**config.mk**
```make
export PLATFORM = asap7
export DESIGN_NAME = dot_batch_feeder_flat
export DESIGN_NICKNAME = d
export VERILOG_FILES = /design/src/rtl/dot_batch_feeder_pkg.sv /design/src/rtl/dot_batch_feeder_if.sv /design/src/rtl/dot_result_fifo.sv /design/src/rtl/dot_batch_feeder.sv /design/src/flat_wrapper.sv
export SDC_FILE = /design/constraint.sdc
export NUM_CORES = 2
export LEC_CHECK = 0
export ABC_AREA = 1
export BUFFER_PORTS_ARGS = -buffer_cell BUFx4_ASAP7_75t_R
export CAP_MARGIN = 20
export CORE_ASPECT_RATIO = 0.8
export CORE_MARGIN = 1
export CORE_UTILIZATION = 60
export CORNER = WC
export DETAILED_ROUTE_END_ITERATION = 8
export GPL_ROUTABILITY_DRIVEN = 0
export PLACE_DENSITY = 0.81
export REMOVE_ABC_BUFFERS = 1
export SLEW_MARGIN = 20
export SYNTH_ARGS = -nofsm -noshare
export SYNTH_HDL_FRONTEND = slang
export SYNTH_HIERARCHICAL = 1
export SYNTH_MINIMUM_KEEP_SIZE = 0
export SYNTH_SLANG_ARGS = --single-unit
```
**constraint.sdc**
```tcl
# times in ps, capacitances in fF
create_clock -name clk -period 1609 [get_ports clk]
set_clock_uncertainty 10 [all_clocks]
set_input_delay 321.8 -clock clk [delete_from_list [all_inputs] [get_ports clk]]
set_output_delay 321.8 -clock clk [all_outputs]
set_load 2 [all_outputs]
```
**src/rtl/dot_batch_feeder_pkg.sv**
```systemverilog
// rtl/dot_batch_feeder_pkg.sv - shared constants and types for the dot batch feeder
package dot_pkg;
  localparam int N            = 128;
  localparam int WEIGHT_WIDTH = 4;
  localparam int ACT_WIDTH    = 4;
  localparam int LANES        = 8;
  localparam int RES_WIDTH    = 16;
  localparam int BEATS        = N / LANES;
  localparam int BEAT_W       = (BEATS > 1) ? $clog2(BEATS) : 1;

  typedef logic [N*WEIGHT_WIDTH-1:0]     weight_vec_t;
  typedef logic [N*ACT_WIDTH-1:0]        act_vec_t;
  typedef logic [LANES*WEIGHT_WIDTH-1:0] weight_beat_t;
  typedef logic [LANES*ACT_WIDTH-1:0]    act_beat_t;
  typedef logic signed [RES_WIDTH-1:0]   result_t;
endpackage

```
**src/rtl/dot_batch_feeder_if.sv**
```systemverilog
// rtl/dot_batch_feeder_if.sv - input stream, naive_dot link and result stream bundle
interface dot_batch_feeder_if;
  import dot_pkg::*;

  logic         s_valid;
  logic         s_ready;
  weight_beat_t s_weights;
  act_beat_t    s_acts;
  logic         o_start;
  weight_vec_t  o_weights_flat;
  act_vec_t     o_acts_flat;
  logic         i_done;
  result_t      i_result;
  logic         m_valid;
  logic         m_ready;
  result_t      m_result;

  modport slave (
    input  s_valid, s_weights, s_acts, i_done, i_result, m_ready,
    output s_ready, o_start, o_weights_flat, o_acts_flat, m_valid, m_result
  );

  modport master (
    output s_valid, s_weights, s_acts, i_done, i_result, m_ready,
    input  s_ready, o_start, o_weights_flat, o_acts_flat, m_valid, m_result
  );
endinterface

```
**src/rtl/dot_result_fifo.sv**
```systemverilog
// rtl/dot_result_fifo.sv - synchronous result FIFO with occupancy count
module dot_result_fifo
  import dot_pkg::*;
#(
  parameter int DEPTH = 8
) (
  input  logic                     clk,
  input  logic                     rst,
  input  logic                     i_push,
  input  result_t                  i_data,
  input  logic                     i_pop,
  output result_t                  o_data,
  output logic                     o_empty,
  output logic [$clog2(DEPTH):0]   o_count
);
  localparam int AW = $clog2(DEPTH);

  result_t       r_mem [DEPTH];
  logic [AW-1:0] r_wr_ptr;
  logic [AW-1:0] r_rd_ptr;
  logic [AW:0]   r_count;
  logic          w_pop;

  assign w_pop = i_pop && (r_count != '0);

  always_ff @(posedge clk) begin
    if (rst) begin
      r_wr_ptr <= '0;
      r_rd_ptr <= '0;
      r_count  <= '0;
      for (int k = 0; k < DEPTH; k++) r_mem[k] <= '0;
    end else begin
      if (i_push) begin
        r_mem[r_wr_ptr] <= i_data;
        r_wr_ptr        <= r_wr_ptr + 1'b1;
      end
      if (w_pop) r_rd_ptr <= r_rd_ptr + 1'b1;
      r_count <= r_count + (AW+1)'(i_push) - (AW+1)'(w_pop);
    end
  end

  assign o_data  = r_mem[r_rd_ptr];
  assign o_empty = (r_count == '0);
  assign o_count = r_count;
endmodule

```
**src/rtl/dot_batch_feeder.sv**
```systemverilog
// rtl/dot_batch_feeder.sv - ping-pong batch assembler, naive_dot issuer and credit-protected result collector
module dot_batch_feeder
  import dot_pkg::*;
#(
  parameter int RES_DEPTH = 8,
  parameter int CNT_WIDTH = 16
) (
  input  logic                 clk,
  input  logic                 rst,
  dot_batch_feeder_if.slave    bus,
  output logic                 o_busy,
  output logic                 o_err_done,
  output logic [CNT_WIDTH-1:0] o_issued
);
  localparam int CW = $clog2(RES_DEPTH) + 1;

  weight_vec_t          r_wbuf [2];
  act_vec_t             r_abuf [2];
  logic [1:0]           r_full;
  logic                 r_wr_sel;
  logic                 r_rd_sel;
  logic [BEAT_W-1:0]    r_beat_cnt;
  logic [CW-1:0]        r_outstanding;
  logic                 r_start;
  weight_vec_t          r_wflat;
  act_vec_t             r_aflat;
  logic                 r_err;
  logic [CNT_WIDTH-1:0] r_issued;

  logic                 w_accept;
  logic                 w_last_beat;
  logic                 w_issue;
  logic                 w_push;
  logic                 w_pop;
  logic                 w_fifo_empty;
  logic [CW-1:0]        w_fifo_count;
  logic [CW:0]          w_credit_sum;

  assign bus.s_ready  = !r_full[r_wr_sel];
  assign w_accept     = bus.s_valid && bus.s_ready;
  assign w_last_beat  = (r_beat_cnt == BEAT_W'(BEATS - 1));
  // Results in flight plus results waiting must never exceed FIFO space.
  assign w_credit_sum = {1'b0, r_outstanding} + {1'b0, w_fifo_count};
  assign w_issue      = r_full[r_rd_sel] && (w_credit_sum < (CW+1)'(RES_DEPTH));
  assign w_push       = bus.i_done && (r_outstanding != '0);
  assign w_pop        = !w_fifo_empty && bus.m_ready;

  always_ff @(posedge clk) begin
    if (w_accept && !rst) begin
      if (r_wr_sel) begin
        r_wbuf[1][int'(r_beat_cnt)*LANES*WEIGHT_WIDTH +: LANES*WEIGHT_WIDTH] <= bus.s_weights;
        r_abuf[1][int'(r_beat_cnt)*LANES*ACT_WIDTH +: LANES*ACT_WIDTH]       <= bus.s_acts;
      end else begin
        r_wbuf[0][int'(r_beat_cnt)*LANES*WEIGHT_WIDTH +: LANES*WEIGHT_WIDTH] <= bus.s_weights;
        r_abuf[0][int'(r_beat_cnt)*LANES*ACT_WIDTH +: LANES*ACT_WIDTH]       <= bus.s_acts;
      end
    end
  end

  always_ff @(posedge clk) begin
    if (rst) begin
      r_full        <= '0;
      r_wr_sel      <= 1'b0;
      r_rd_sel      <= 1'b0;
      r_beat_cnt    <= '0;
      r_outstanding <= '0;
      r_start       <= 1'b0;
      r_wflat       <= '0;
      r_aflat       <= '0;
      r_err         <= 1'b0;
      r_issued      <= '0;
    end else begin
      r_start <= w_issue;
      if (w_accept) begin
        if (w_last_beat) begin
          r_full[r_wr_sel] <= 1'b1;
          r_wr_sel         <= !r_wr_sel;
          r_beat_cnt       <= '0;
        end else begin
          r_beat_cnt <= r_beat_cnt + 1'b1;
        end
      end
      // The fill side only ever touches a non-full buffer, so set and clear never collide.
      if (w_issue) begin
        r_full[r_rd_sel] <= 1'b0;
        r_rd_sel         <= !r_rd_sel;
        r_wflat          <= r_wbuf[r_rd_sel];
        r_aflat          <= r_abuf[r_rd_sel];
        r_issued         <= r_issued + 1'b1;
      end
      r_outstanding <= r_outstanding + CW'(w_issue) - CW'(w_push);
      if (bus.i_done && (r_outstanding == '0)) r_err <= 1'b1;
    end
  end

  dot_result_fifo #(.DEPTH(RES_DEPTH)) u_fifo (
    .clk     (clk),
    .rst     (rst),
    .i_push  (w_push),
    .i_data  (bus.i_result),
    .i_pop   (w_pop),
    .o_data  (bus.m_result),
    .o_empty (w_fifo_empty),
    .o_count (w_fifo_count)
  );

  assign bus.o_start        = r_start;
  assign bus.o_weights_flat = r_wflat;
  assign bus.o_acts_flat    = r_aflat;
  assign bus.m_valid        = !w_fifo_empty;
  assign o_busy     = (|r_full) || (r_beat_cnt != '0) || (r_outstanding != '0) || !w_fifo_empty;
  assign o_err_done = r_err;
  assign o_issued   = r_issued;
endmodule

```
**src/flat_wrapper.sv**
```systemverilog
// flat-port wrapper written by rule: the top's interface ports become plain ports
module dot_batch_feeder_flat import dot_pkg::*;
#(
  parameter int RES_DEPTH = 8,
  parameter int CNT_WIDTH = 16
)
  (clk, rst, o_busy, o_err_done, o_issued, bus_s_valid, bus_s_weights, bus_s_acts, bus_i_done, bus_i_result, bus_m_ready, bus_s_ready, bus_o_start, bus_o_weights_flat, bus_o_acts_flat, bus_m_valid, bus_m_result);
  dot_batch_feeder_if bus_i ();
  input  logic clk;
  input  logic rst;
  output logic o_busy;
  output logic o_err_done;
  output logic [CNT_WIDTH-1:0] o_issued;
  input wire logic [$bits(bus_i.s_valid)-1:0] bus_s_valid;
  input wire logic [$bits(bus_i.s_weights)-1:0] bus_s_weights;
  input wire logic [$bits(bus_i.s_acts)-1:0] bus_s_acts;
  input wire logic [$bits(bus_i.i_done)-1:0] bus_i_done;
  input wire logic [$bits(bus_i.i_result)-1:0] bus_i_result;
  input wire logic [$bits(bus_i.m_ready)-1:0] bus_m_ready;
  output wire logic [$bits(bus_i.s_ready)-1:0] bus_s_ready;
  output wire logic [$bits(bus_i.o_start)-1:0] bus_o_start;
  output wire logic [$bits(bus_i.o_weights_flat)-1:0] bus_o_weights_flat;
  output wire logic [$bits(bus_i.o_acts_flat)-1:0] bus_o_acts_flat;
  output wire logic [$bits(bus_i.m_valid)-1:0] bus_m_valid;
  output wire logic [$bits(bus_i.m_result)-1:0] bus_m_result;
  assign bus_i.s_valid = bus_s_valid;
  assign bus_i.s_weights = bus_s_weights;
  assign bus_i.s_acts = bus_s_acts;
  assign bus_i.i_done = bus_i_done;
  assign bus_i.i_result = bus_i_result;
  assign bus_i.m_ready = bus_m_ready;
  assign bus_s_ready = bus_i.s_ready;
  assign bus_o_start = bus_i.o_start;
  assign bus_o_weights_flat = bus_i.o_weights_flat;
  assign bus_o_acts_flat = bus_i.o_acts_flat;
  assign bus_m_valid = bus_i.m_valid;
  assign bus_m_result = bus_i.m_result;
  dot_batch_feeder #(.RES_DEPTH(RES_DEPTH), .CNT_WIDTH(CNT_WIDTH)) u_core (.clk(clk), .rst(rst), .bus(bus_i), .o_busy(o_busy), .o_err_done(o_err_done), .o_issued(o_issued));
endmodule
```
**asap7_excerpts/config.mk**
```make
# Excerpt of asap7/config.mk
# A value set with ?= is a default, which the design's own settings replace.
export DONT_USE_CELLS          = *x1p*_ASAP7* *xp*_ASAP7*
export DONT_USE_CELLS          += SDF* ICG*
export IO_PLACER_H             ?= M4
export IO_PLACER_V             ?= M5
export MIN_ROUTING_LAYER       ?= M2
export MIN_CLK_ROUTING_LAYER   ?= M4
export MAX_ROUTING_LAYER       ?= M7
```
**asap7_excerpts/tech.lef**
```lef
# Excerpt of asap7/lef/asap7_tech_1x_201209.lef
LAYER M2
  TYPE ROUTING ;
  DIRECTION HORIZONTAL ;
  WIDTH 0.018 ;
  PITCH 0.045 0.036 ;
END M2
LAYER M3
  TYPE ROUTING ;
  DIRECTION VERTICAL ;
  PITCH 0.036 ;
  WIDTH 0.018 ;
END M3
LAYER M4
  TYPE ROUTING ;
  DIRECTION HORIZONTAL ;
  PITCH 0.048 ;
  WIDTH 0.024 ;
END M4
LAYER M5
  TYPE ROUTING ;
  DIRECTION VERTICAL ;
  PITCH 0.048 ;
  WIDTH 0.024 ;
END M5
LAYER M6
  TYPE ROUTING ;
  DIRECTION HORIZONTAL ;
  PITCH 0.064 ;
  WIDTH 0.032 ;
END M6
LAYER M7
  TYPE ROUTING ;
  DIRECTION VERTICAL ;
  PITCH 0.064 ;
  WIDTH 0.032 ;
  TYPE ROUTING ;
  DIRECTION VERTICAL ;
END M7
# Excerpt of asap7/lef/asap7sc7p5t_28_R_1x_220121a.lef
SITE asap7sc7p5t
  CLASS CORE ;
  SIZE 0.054 BY 0.270 ;
END asap7sc7p5t
```
**asap7_excerpts/setRC.tcl**
```tcl
# Excerpt of asap7/setRC.tcl
# kohm/um and fF/um, for estimates until the routed wires are extracted.
set_layer_rc -layer M2 -resistance 4.62311E-02 -capacitance 1.84542E-01
set_layer_rc -layer M3 -resistance 3.63251E-02 -capacitance 1.53955E-01
set_layer_rc -layer M4 -resistance 2.03083E-02 -capacitance 1.89434E-01
set_layer_rc -layer M5 -resistance 1.93005E-02 -capacitance 1.71593E-01
set_layer_rc -layer M6 -resistance 1.18619E-02 -capacitance 1.76146E-01
set_layer_rc -layer M7 -resistance 1.25311E-02 -capacitance 1.47030E-01
set_wire_rc -signal -resistance 3.23151E-02 -capacitance 1.73323E-01
set_wire_rc -clock -resistance 5.13971E-02 -capacitance 1.44549E-01
```
**asap7_excerpts/cells.lib**
```liberty
/* Parts of the Liberty data used for synthesis and timing (excerpt, values as in the source).
   Cells: for some kinds of gate, the type with the most instances after synthesis. It also covers
   part of the worst setup path after synthesis. Delay tables are given for some arcs of that path,
   cut to the rows and columns near its slews and loads. Units and nominal conditions, the same in
   each file, are given once. Other cells, attributes and tables are omitted. */
/* asap7/lib/NLDM/asap7sc7p5t_AO_RVT_SS_nldm_211120.lib.gz */
library (asap7sc7p5t_AO_RVT_SS_nldm_211120) {
  delay_model : table_lookup;
  capacitive_load_unit (1,ff);
  leakage_power_unit : "1pW";
  time_unit : "1ps";
  voltage_unit : "1V";
  nom_temperature : 100;
  nom_voltage : 0.63;
  operating_conditions (PVT_0P63V_100C) {
    process : 1;
    temperature : 100;
    voltage : 0.63;
  }
  cell (AO21x1_ASAP7_75t_R) {
    area : 0.08748;
    leakage_power () {
      value : 1595.57;
    }
    pin (Y) {
      direction : output;
      function : "(A1 * A2) + (B)";
    }
    pin (A1) {
      direction : input;
      capacitance : 0.514506;
      rise_capacitance : 0.514506;
      fall_capacitance : 0.50706;
    }
    pin (A2) {
      direction : input;
      capacitance : 0.528252;
      rise_capacitance : 0.528014;
      fall_capacitance : 0.528252;
    }
    pin (B) {
      direction : input;
      capacitance : 0.529141;
      rise_capacitance : 0.525341;
      fall_capacitance : 0.529141;
    }
  }
}
/* asap7/lib/NLDM/asap7sc7p5t_INVBUF_RVT_SS_nldm_220122.lib.gz */
library (asap7sc7p5t_INVBUF_RVT_SS_nldm_211120) {
  lu_table_template (delay_template_7x7_x1) {
    variable_1 : input_net_transition;
    variable_2 : total_output_net_capacitance;
  }
  cell (BUFx2_ASAP7_75t_R) {
    area : 0.0729;
    pin (Y) {
      direction : output;
      function : "A";
      timing () {
        related_pin : "A";
        timing_sense : positive_unate;
        timing_type : combinational;
        cell_rise (delay_template_7x7_x1) {
          index_1 ("10, 20, 40, 80, 160");
          index_2 ("5.76, 11.52");
          values ( \
            "41.1868, 59.9505", \
            "44.8399, 63.53", \
            "51.6744, 70.2806", \
            "62.1418, 80.8792", \
            "76.5867, 95.437" \
          );
        }
      }
    }
    pin (A) {
      direction : input;
      capacitance : 0.5065;
      rise_capacitance : 0.5065;
      fall_capacitance : 0.506375;
    }
  }
  cell (INVx1_ASAP7_75t_R) {
    area : 0.04374;
    leakage_power () {
      value : 707.158;
    }
    pin (Y) {
      direction : output;
      function : "!A";
    }
    pin (A) {
      direction : input;
      capacitance : 0.578766;
      rise_capacitance : 0.578766;
      fall_capacitance : 0.578112;
    }
  }
}
/* asap7/lib/NLDM/asap7sc7p5t_OA_RVT_SS_nldm_211120.lib.gz */
library (asap7sc7p5t_OA_RVT_SS_nldm_211120) {
  cell (OA21x2_ASAP7_75t_R) {
    area : 0.10206;
    leakage_power () {
      value : 2495.68;
    }
    pin (Y) {
      direction : output;
      function : "(A1 * B) + (A2 * B)";
    }
    pin (A1) {
      direction : input;
      capacitance : 0.513005;
      rise_capacitance : 0.508331;
      fall_capacitance : 0.513005;
    }
    pin (A2) {
      direction : input;
      capacitance : 0.542924;
      rise_capacitance : 0.542924;
      fall_capacitance : 0.542145;
    }
    pin (B) {
      direction : input;
      capacitance : 0.531608;
      rise_capacitance : 0.531608;
      fall_capacitance : 0.525547;
    }
  }
}
/* asap7/lib/NLDM/asap7sc7p5t_SEQ_RVT_SS_nldm_220123.lib */
library (asap7sc7p5t_SEQ_RVT_SS_nldm_220123) {
  lu_table_template (delay_template_7x7) {
    variable_1 : input_net_transition;
    variable_2 : total_output_net_capacitance;
  }
  cell (DFFHQNx1_ASAP7_75t_R) {
    area : 0.2916;
    leakage_power () {
      value : 3148.24;
    }
    pin (QN) {
      direction : output;
      function : "IQN";
      timing () {
        related_pin : "CLK";
        timing_sense : non_unate;
        timing_type : rising_edge;
        cell_rise (delay_template_7x7) {
          index_1 ("5, 10, 20");
          index_2 ("2.88, 5.76");
          values ( \
            "89.0468, 110.158", \
            "90.8545, 111.962", \
            "94.5251, 115.641" \
          );
        }
      }
    }
    pin (CLK) {
      direction : input;
      capacitance : 0.446638;
      rise_capacitance : 0.446567;
      fall_capacitance : 0.446638;
    }
    pin (D) {
      direction : input;
      capacitance : 0.524726;
      rise_capacitance : 0.524726;
      fall_capacitance : 0.518657;
    }
    ff (IQN,IQNN) {
      clocked_on : "CLK";
      next_state : "!D";
    }
  }
}
/* asap7/lib/NLDM/asap7sc7p5t_SIMPLE_RVT_SS_nldm_211120.lib.gz */
library (asap7sc7p5t_SIMPLE_RVT_SS_nldm_211120) {
  lu_table_template (delay_template_7x7_x1) {
    variable_1 : input_net_transition;
    variable_2 : total_output_net_capacitance;
  }
  cell (AND2x2_ASAP7_75t_R) {
    area : 0.08748;
    pin (Y) {
      direction : output;
      function : "(A * B)";
      timing () {
        related_pin : "B";
        timing_sense : positive_unate;
        timing_type : combinational;
        cell_rise (delay_template_7x7_x1) {
          index_1 ("80, 160");
          index_2 ("2.88, 5.76");
          values ( \
            "54.1786, 64.3634", \
            "67.081, 77.093" \
          );
        }
      }
    }
    pin (A) {
      direction : input;
      capacitance : 0.447496;
      rise_capacitance : 0.447496;
      fall_capacitance : 0.437154;
    }
    pin (B) {
      direction : input;
      capacitance : 0.490388;
      rise_capacitance : 0.489888;
      fall_capacitance : 0.490388;
    }
  }
  cell (AND3x1_ASAP7_75t_R) {
    area : 0.08748;
    pin (Y) {
      direction : output;
      function : "(A * B * C)";
      timing () {
        related_pin : "A";
        timing_sense : positive_unate;
        timing_type : combinational;
        cell_rise (delay_template_7x7_x1) {
          index_1 ("20, 40");
          index_2 ("1.44, 2.88");
          values ( \
            "42.2546, 52.4902", \
            "48.0964, 58.3239" \
          );
        }
      }
    }
    pin (A) {
      direction : input;
      capacitance : 0.548668;
      rise_capacitance : 0.547046;
      fall_capacitance : 0.548668;
    }
    pin (B) {
      direction : input;
      capacitance : 0.511133;
      rise_capacitance : 0.511133;
      fall_capacitance : 0.501984;
    }
    pin (C) {
      direction : input;
      capacitance : 0.510343;
      rise_capacitance : 0.510343;
      fall_capacitance : 0.499426;
    }
  }
  cell (NAND2x1_ASAP7_75t_R) {
    area : 0.08748;
    pin (Y) {
      direction : output;
      function : "(!A) + (!B)";
      timing () {
        related_pin : "A";
        timing_sense : negative_unate;
        timing_type : combinational;
        cell_fall (delay_template_7x7_x1) {
          index_1 ("40, 80");
          index_2 ("1.44, 2.88, 5.76");
          values ( \
            "22.4295, 29.7093, 42.6", \
            "28.7459, 37.6811, 52.6073" \
          );
        }
      }
    }
    pin (A) {
      direction : input;
      capacitance : 0.924899;
      rise_capacitance : 0.924899;
      fall_capacitance : 0.89242;
    }
    pin (B) {
      direction : input;
      capacitance : 0.924444;
      rise_capacitance : 0.924352;
      fall_capacitance : 0.924444;
    }
  }
  cell (NOR2x1_ASAP7_75t_R) {
    area : 0.08748;
    leakage_power () {
      value : 1352.53;
    }
    pin (Y) {
      direction : output;
      function : "(!A * !B)";
    }
    pin (A) {
      direction : input;
      capacitance : 0.940205;
      rise_capacitance : 0.913092;
      fall_capacitance : 0.940205;
    }
    pin (B) {
      direction : input;
      capacitance : 0.955654;
      rise_capacitance : 0.955654;
      fall_capacitance : 0.953931;
    }
  }
}
```
# Use of the excerpt's cells after synthesis
# synth_cells_by_type
cell_type	count	area_um2
DFFHQNx1	3243	945.659
NOR2x1	2643	231.210
INVx1	2182	95.441
AO21x1	1522	133.145
OA21x2	827	84.404
BUFx2	797	58.101
AND2x2	762	66.660
NAND2x1	182	15.921
AND3x1	40	3.499
other types (32)	2415	296.295
total	14613	1930.334

# Cell delays on the worst setup path before layout
# No wires, ideal clock.
# synth_launch
path_kind	reg2out
launch_clk_at_ps	0.0
# synth_path_arcs
cell_type	pins	edge_in_out	in_slew_ps	output_load_fF	arc_delay_ps
DFFHQNx1	CLK to QN	rise to rise	0.0	5.46	106.1
AND2x2	B to Y	rise to rise	93.1	2.97	56.6
AND3x1	A to Y	rise to rise	31.3	2.07	50.0
BUFx2	A to Y	rise to rise	39.2	7.55	57.2
BUFx2	A to Y	rise to rise	58.9	9.53	68.8
NAND2x1	A to Y	rise to fall	73.1	2.00	31.0
# synth_capture
arrival_time_ps	369.8
required_ps	1277.2
setup_slack_ps	907.4

==> flow_metrics.env <==
export IMPL_grt_max_degree=89
export IMPL_post_cts_resized=0
export IMPL_n_fill_cell=15400
export IMPL_fin_crit_sh=0.6538
export IMPL_crit_chain="INVx3 -> BUFx12f -> BUFx12 -> AO21x1 -> AO21x1 -> AO21x1 -> NAND2x1 -> BUFx4"
export IMPL_rrSetupSlack_ps=623
export IMPL_drt_first_pass_iters=8
export IMPL_syn_area_per_cell_sq_um=0.1321
export IMPL_crit_required_ps=1277
export IMPL_fp_dieH_um=52.73
export IMPL_powerDensity_nw_per_um2=1917
export IMPL_antennaDiodeCount=0
export IMPL_synth_top_cells_by_count="DFFHQNx1 (3243), NOR2x1 (2643), INVx1 (2182)"
export IMPL_rsz0062_at_grt="no"
export IMPL_grt_overflow=0
export IMPL_hold_worst_slack_ps=69.45
export IMPL_synth_top_cell_area_share=0.4899
export IMPL_fin_tns_setup_ps=0
export IMPL_drv_cap=0
export IMPL_yosys_top_cells_area="DFFHQNx1 (49%), NOR2x1 (12%), AO21x1 (6.9%)"
export IMPL_track_usage=0.1597
export IMPL_ys_types=41
export IMPL_wl_m4_um=6662
export IMPL_timing_fmax_mhz=950.5
export IMPL_crit_end="bus_m_result[3]"
export IMPL_drc=0
export IMPL_min_period_ps=1052
export IMPL_ys_ff_latch=3243
export IMPL_area_growth_pct=7.889
export IMPL_ys_seq_area_frac=0.4899
export IMPL_initial_utilization=0.6036
export IMPL_endpoint_kind="primary output"
export IMPL_ir_worst_vdd_mv=1.231
export IMPL_vias=125100
export IMPL_postCtsHoldBufs=0
export IMPL_reg2reg_to="u_core/bus.o_acts_flat[60]"
export IMPL_cts_sinks=3243
export IMPL_cpMostUsedCell="AO21x1"
export IMPL_crit_type="flop to primary output"
export IMPL_slew_headroom=0.1985
export IMPL_setup_viol=0
export IMPL_worst_slack_ps=557.0
export IMPL_yosysMostFrequentCell="DFFHQNx1"
export IMPL_cts_setup_buffers=0
export IMPL_routed_wl_um=48140
export IMPL_rows=187
export IMPL_ant_nets=0
export IMPL_crit_slowest_cell="DFFHQNx2"
export IMPL_worstReg2RegStart="u_core/u_fifo/o_count[1]"
export IMPL_slowest_delay_ps=170
export IMPL_wl_per_cell_um=3.079
export IMPL_p_leak_nw=32280
export IMPL_wl_m2_um=17310
export IMPL_die_w_um=65.42
export IMPL_ys_warn_count=34
export IMPL_final_max_slew_viol_count=0
export IMPL_netlist_instances=14610
export IMPL_grt_pass1_wl_um=68150
export IMPL_io_pins=1146
export IMPL_core_area_sq_um=3198
export IMPL_critPathMaxFanout=29
export IMPL_synthArstFlopShare=0
export IMPL_clkLatencyLatePin_ps=177
export IMPL_clk_pin_slew_ps=24
export IMPL_worstMarginPinSlew_ps=256.5
export IMPL_cp_arrival_ps=720
export IMPL_synth_largest_area_cell="DFFHQNx1"
export IMPL_cp_start_kind="flop"
export IMPL_hold_viol=0
export IMPL_syn_area_sq_um=1930
export IMPL_status="finished, final reports clean"
export IMPL_hp_class="flop to flop"
export IMPL_cts_path_max_buffers=4
export IMPL_initialDrtViolationCount=3037
export IMPL_dp_hpwl_um=32100
export IMPL_cts_buffers_inserted=172
export IMPL_synthFlopType="DFFHQNx1"
export IMPL_wl_m3_um=22510
export IMPL_io_buffer_count=1145
export IMPL_final_nets=15030
export IMPL_drive_above_1_share=0.2561
export IMPL_cts_htree_levels=4
export IMPL_cts_root_buf="BUFx16f"
export IMPL_vias_per_cell=8.004
export IMPL_place_ws_ps=596.5
export IMPL_grt_pass1_vias=108400
export IMPL_tritoncts="done"
export IMPL_place_area_sq_um=1980
export IMPL_stdcell_area_sq_um=2083
export IMPL_worstRegToRegCells=11
export IMPL_die_area_sq_um=3449
==> per-stage QoR <==
stage	power [mW]	std cells	utilization
3_5_place_dp	2.427	15300	0.6191
5_1_grt	4.056	15630	0.6512
6_report	3.992	15630	0.6512
3_3_place_gp	2.423	15290	0.6187
4_1_cts	3.984	15600	0.6480
2_1_floorplan	2.362	13340	-
==> worst max-delay path: cells and delay by family, from the launching register on <==
family	cells	cell delay [ps]
AOI/OAI and AO/OA	3	106
DFF	1	170
and+or+nand+nor	1	18
buffers and inverters	4	229
==> cells by family (layout without fill, tap and decap cells) <==
logic type | after synthesis | after routing | synth area share
compound gates | 4093 | 4093 | 0.2293
simple gates | 3811 | 3811 | 0.1740
buf+inv | 3461 | 3918 | 0.1064
flops | 3243 | 3243 | 0.4899
xor+xnor | 3 | 3 | 0.0002493
fa+ha+maj | 2 | 2 | 0.0002115
==> flip-flops by register name, summed over array words and instances, names as in the netlist, 2 cells and up, named ones only <==
signal                     cells
u_core/r_outstanding           4
u_core/u_fifo/r_wr_ptr         3
u_core/r_beat_cnt              4
u_core/r_full                  2
u_core/r_wbuf               1024
u_core/bus.o_acts_flat       512
u_core/u_fifo/r_rd_ptr         3
u_core/u_fifo/o_count          4
u_core/r_abuf               1024
u_core/bus.o_weights_flat    512
u_core/u_fifo/r_mem          128
u_core/o_issued               16
==> report_power, final <==
part           leakage [nW]  switching, mW  internal [mW]  total, mW
Clock                  2010          0.646          0.973       1.62
Combinational         20700          0.137          0.131      0.289
Sequential             9580         0.0620           2.01       2.08
==> cells in the final DEF (no fill, tap or decap), types with 3 or more instances in the layout <==
| cell | count |
|---|---|
| INVx2 | 6 |
| AND3x1 | 40 |
| NAND2x1 | 182 |
| INVx3 | 26 |
| DFFHQNx1 | 3242 |
| BUFx10 | 40 |
| INVx8 | 4 |
| BUFx12 | 4 |
| BUFx6f | 40 |
| INVx1 | 2177 |
| AO32x1 | 128 |
| BUFx2 | 115 |
| AOI21x1 | 12 |
| NAND2x2 | 5 |
| OAI22x1 | 605 |
| BUFx3 | 28 |
| INVx4 | 3 |
| NOR2x1 | 2643 |
| BUFx12f | 4 |
| OR3x1 | 137 |
| BUFx24 | 165 |
| OR2x2 | 3 |
| NOR2x2 | 26 |
| AO221x1 | 329 |
| OAI21x1 | 89 |
| BUFx4f | 21 |
| BUFx4 | 1145 |
| AO21x2 | 486 |
| BUFx5 | 92 |
| OA21x2 | 827 |
| INVx5 | 5 |
| AO22x1 | 91 |
| AND4x1 | 4 |
| XOR2x2 | 3 |
| BUFx16f | 38 |
| AND2x2 | 762 |
| AO21x1 | 1522 |
==> layout make-up <==
type                    instances  area [sq um]  area share
multi-input cells            7909         779.2      0.3742
well taps                     563         16.42    0.007883
repair buffers               1427         152.5     0.07321
inverters                    2190         96.24     0.04621
clock buffers                 265         88.75     0.04261
flip-flops and latches       3243         945.7      0.4541
clock inverters                36         3.835    0.001841
==> worst min path at each step <==
stage                           to  cells after the start  slack (ps)                start
2_1_floorplan  u_core/o_issued[11]                      1          66  u_core/o_issued[11]
3_3_place_gp   u_core/o_issued[11]                      1          69  u_core/o_issued[11]
3_5_place_dp   u_core/o_issued[11]                      1          69  u_core/o_issued[11]
4_1_cts        u_core/o_issued[11]                      1          70  u_core/o_issued[11]
5_1_grt        u_core/o_issued[11]                      1          72  u_core/o_issued[11]
6_report       u_core/o_issued[11]                      1          69  u_core/o_issued[11]
==> per-layer routing <==
| metal | up-vias | share of wire | GRT usage |
|---|---|---|---|
| M7 | - | 0 | 0 |
| M6 | 0 | 0.0010 | 0.001445 |
| M5 | 30 | 0.033 | 0.03144 |
| M4 | 1249 | 0.14 | 0.05473 |
| M3 | 9086 | 0.47 | 0.3163 |
| M2 | 67710 | 0.36 | 0.3797 |
| M1 | 47060 | - | - |
Power figures use the tool's default switching activity.
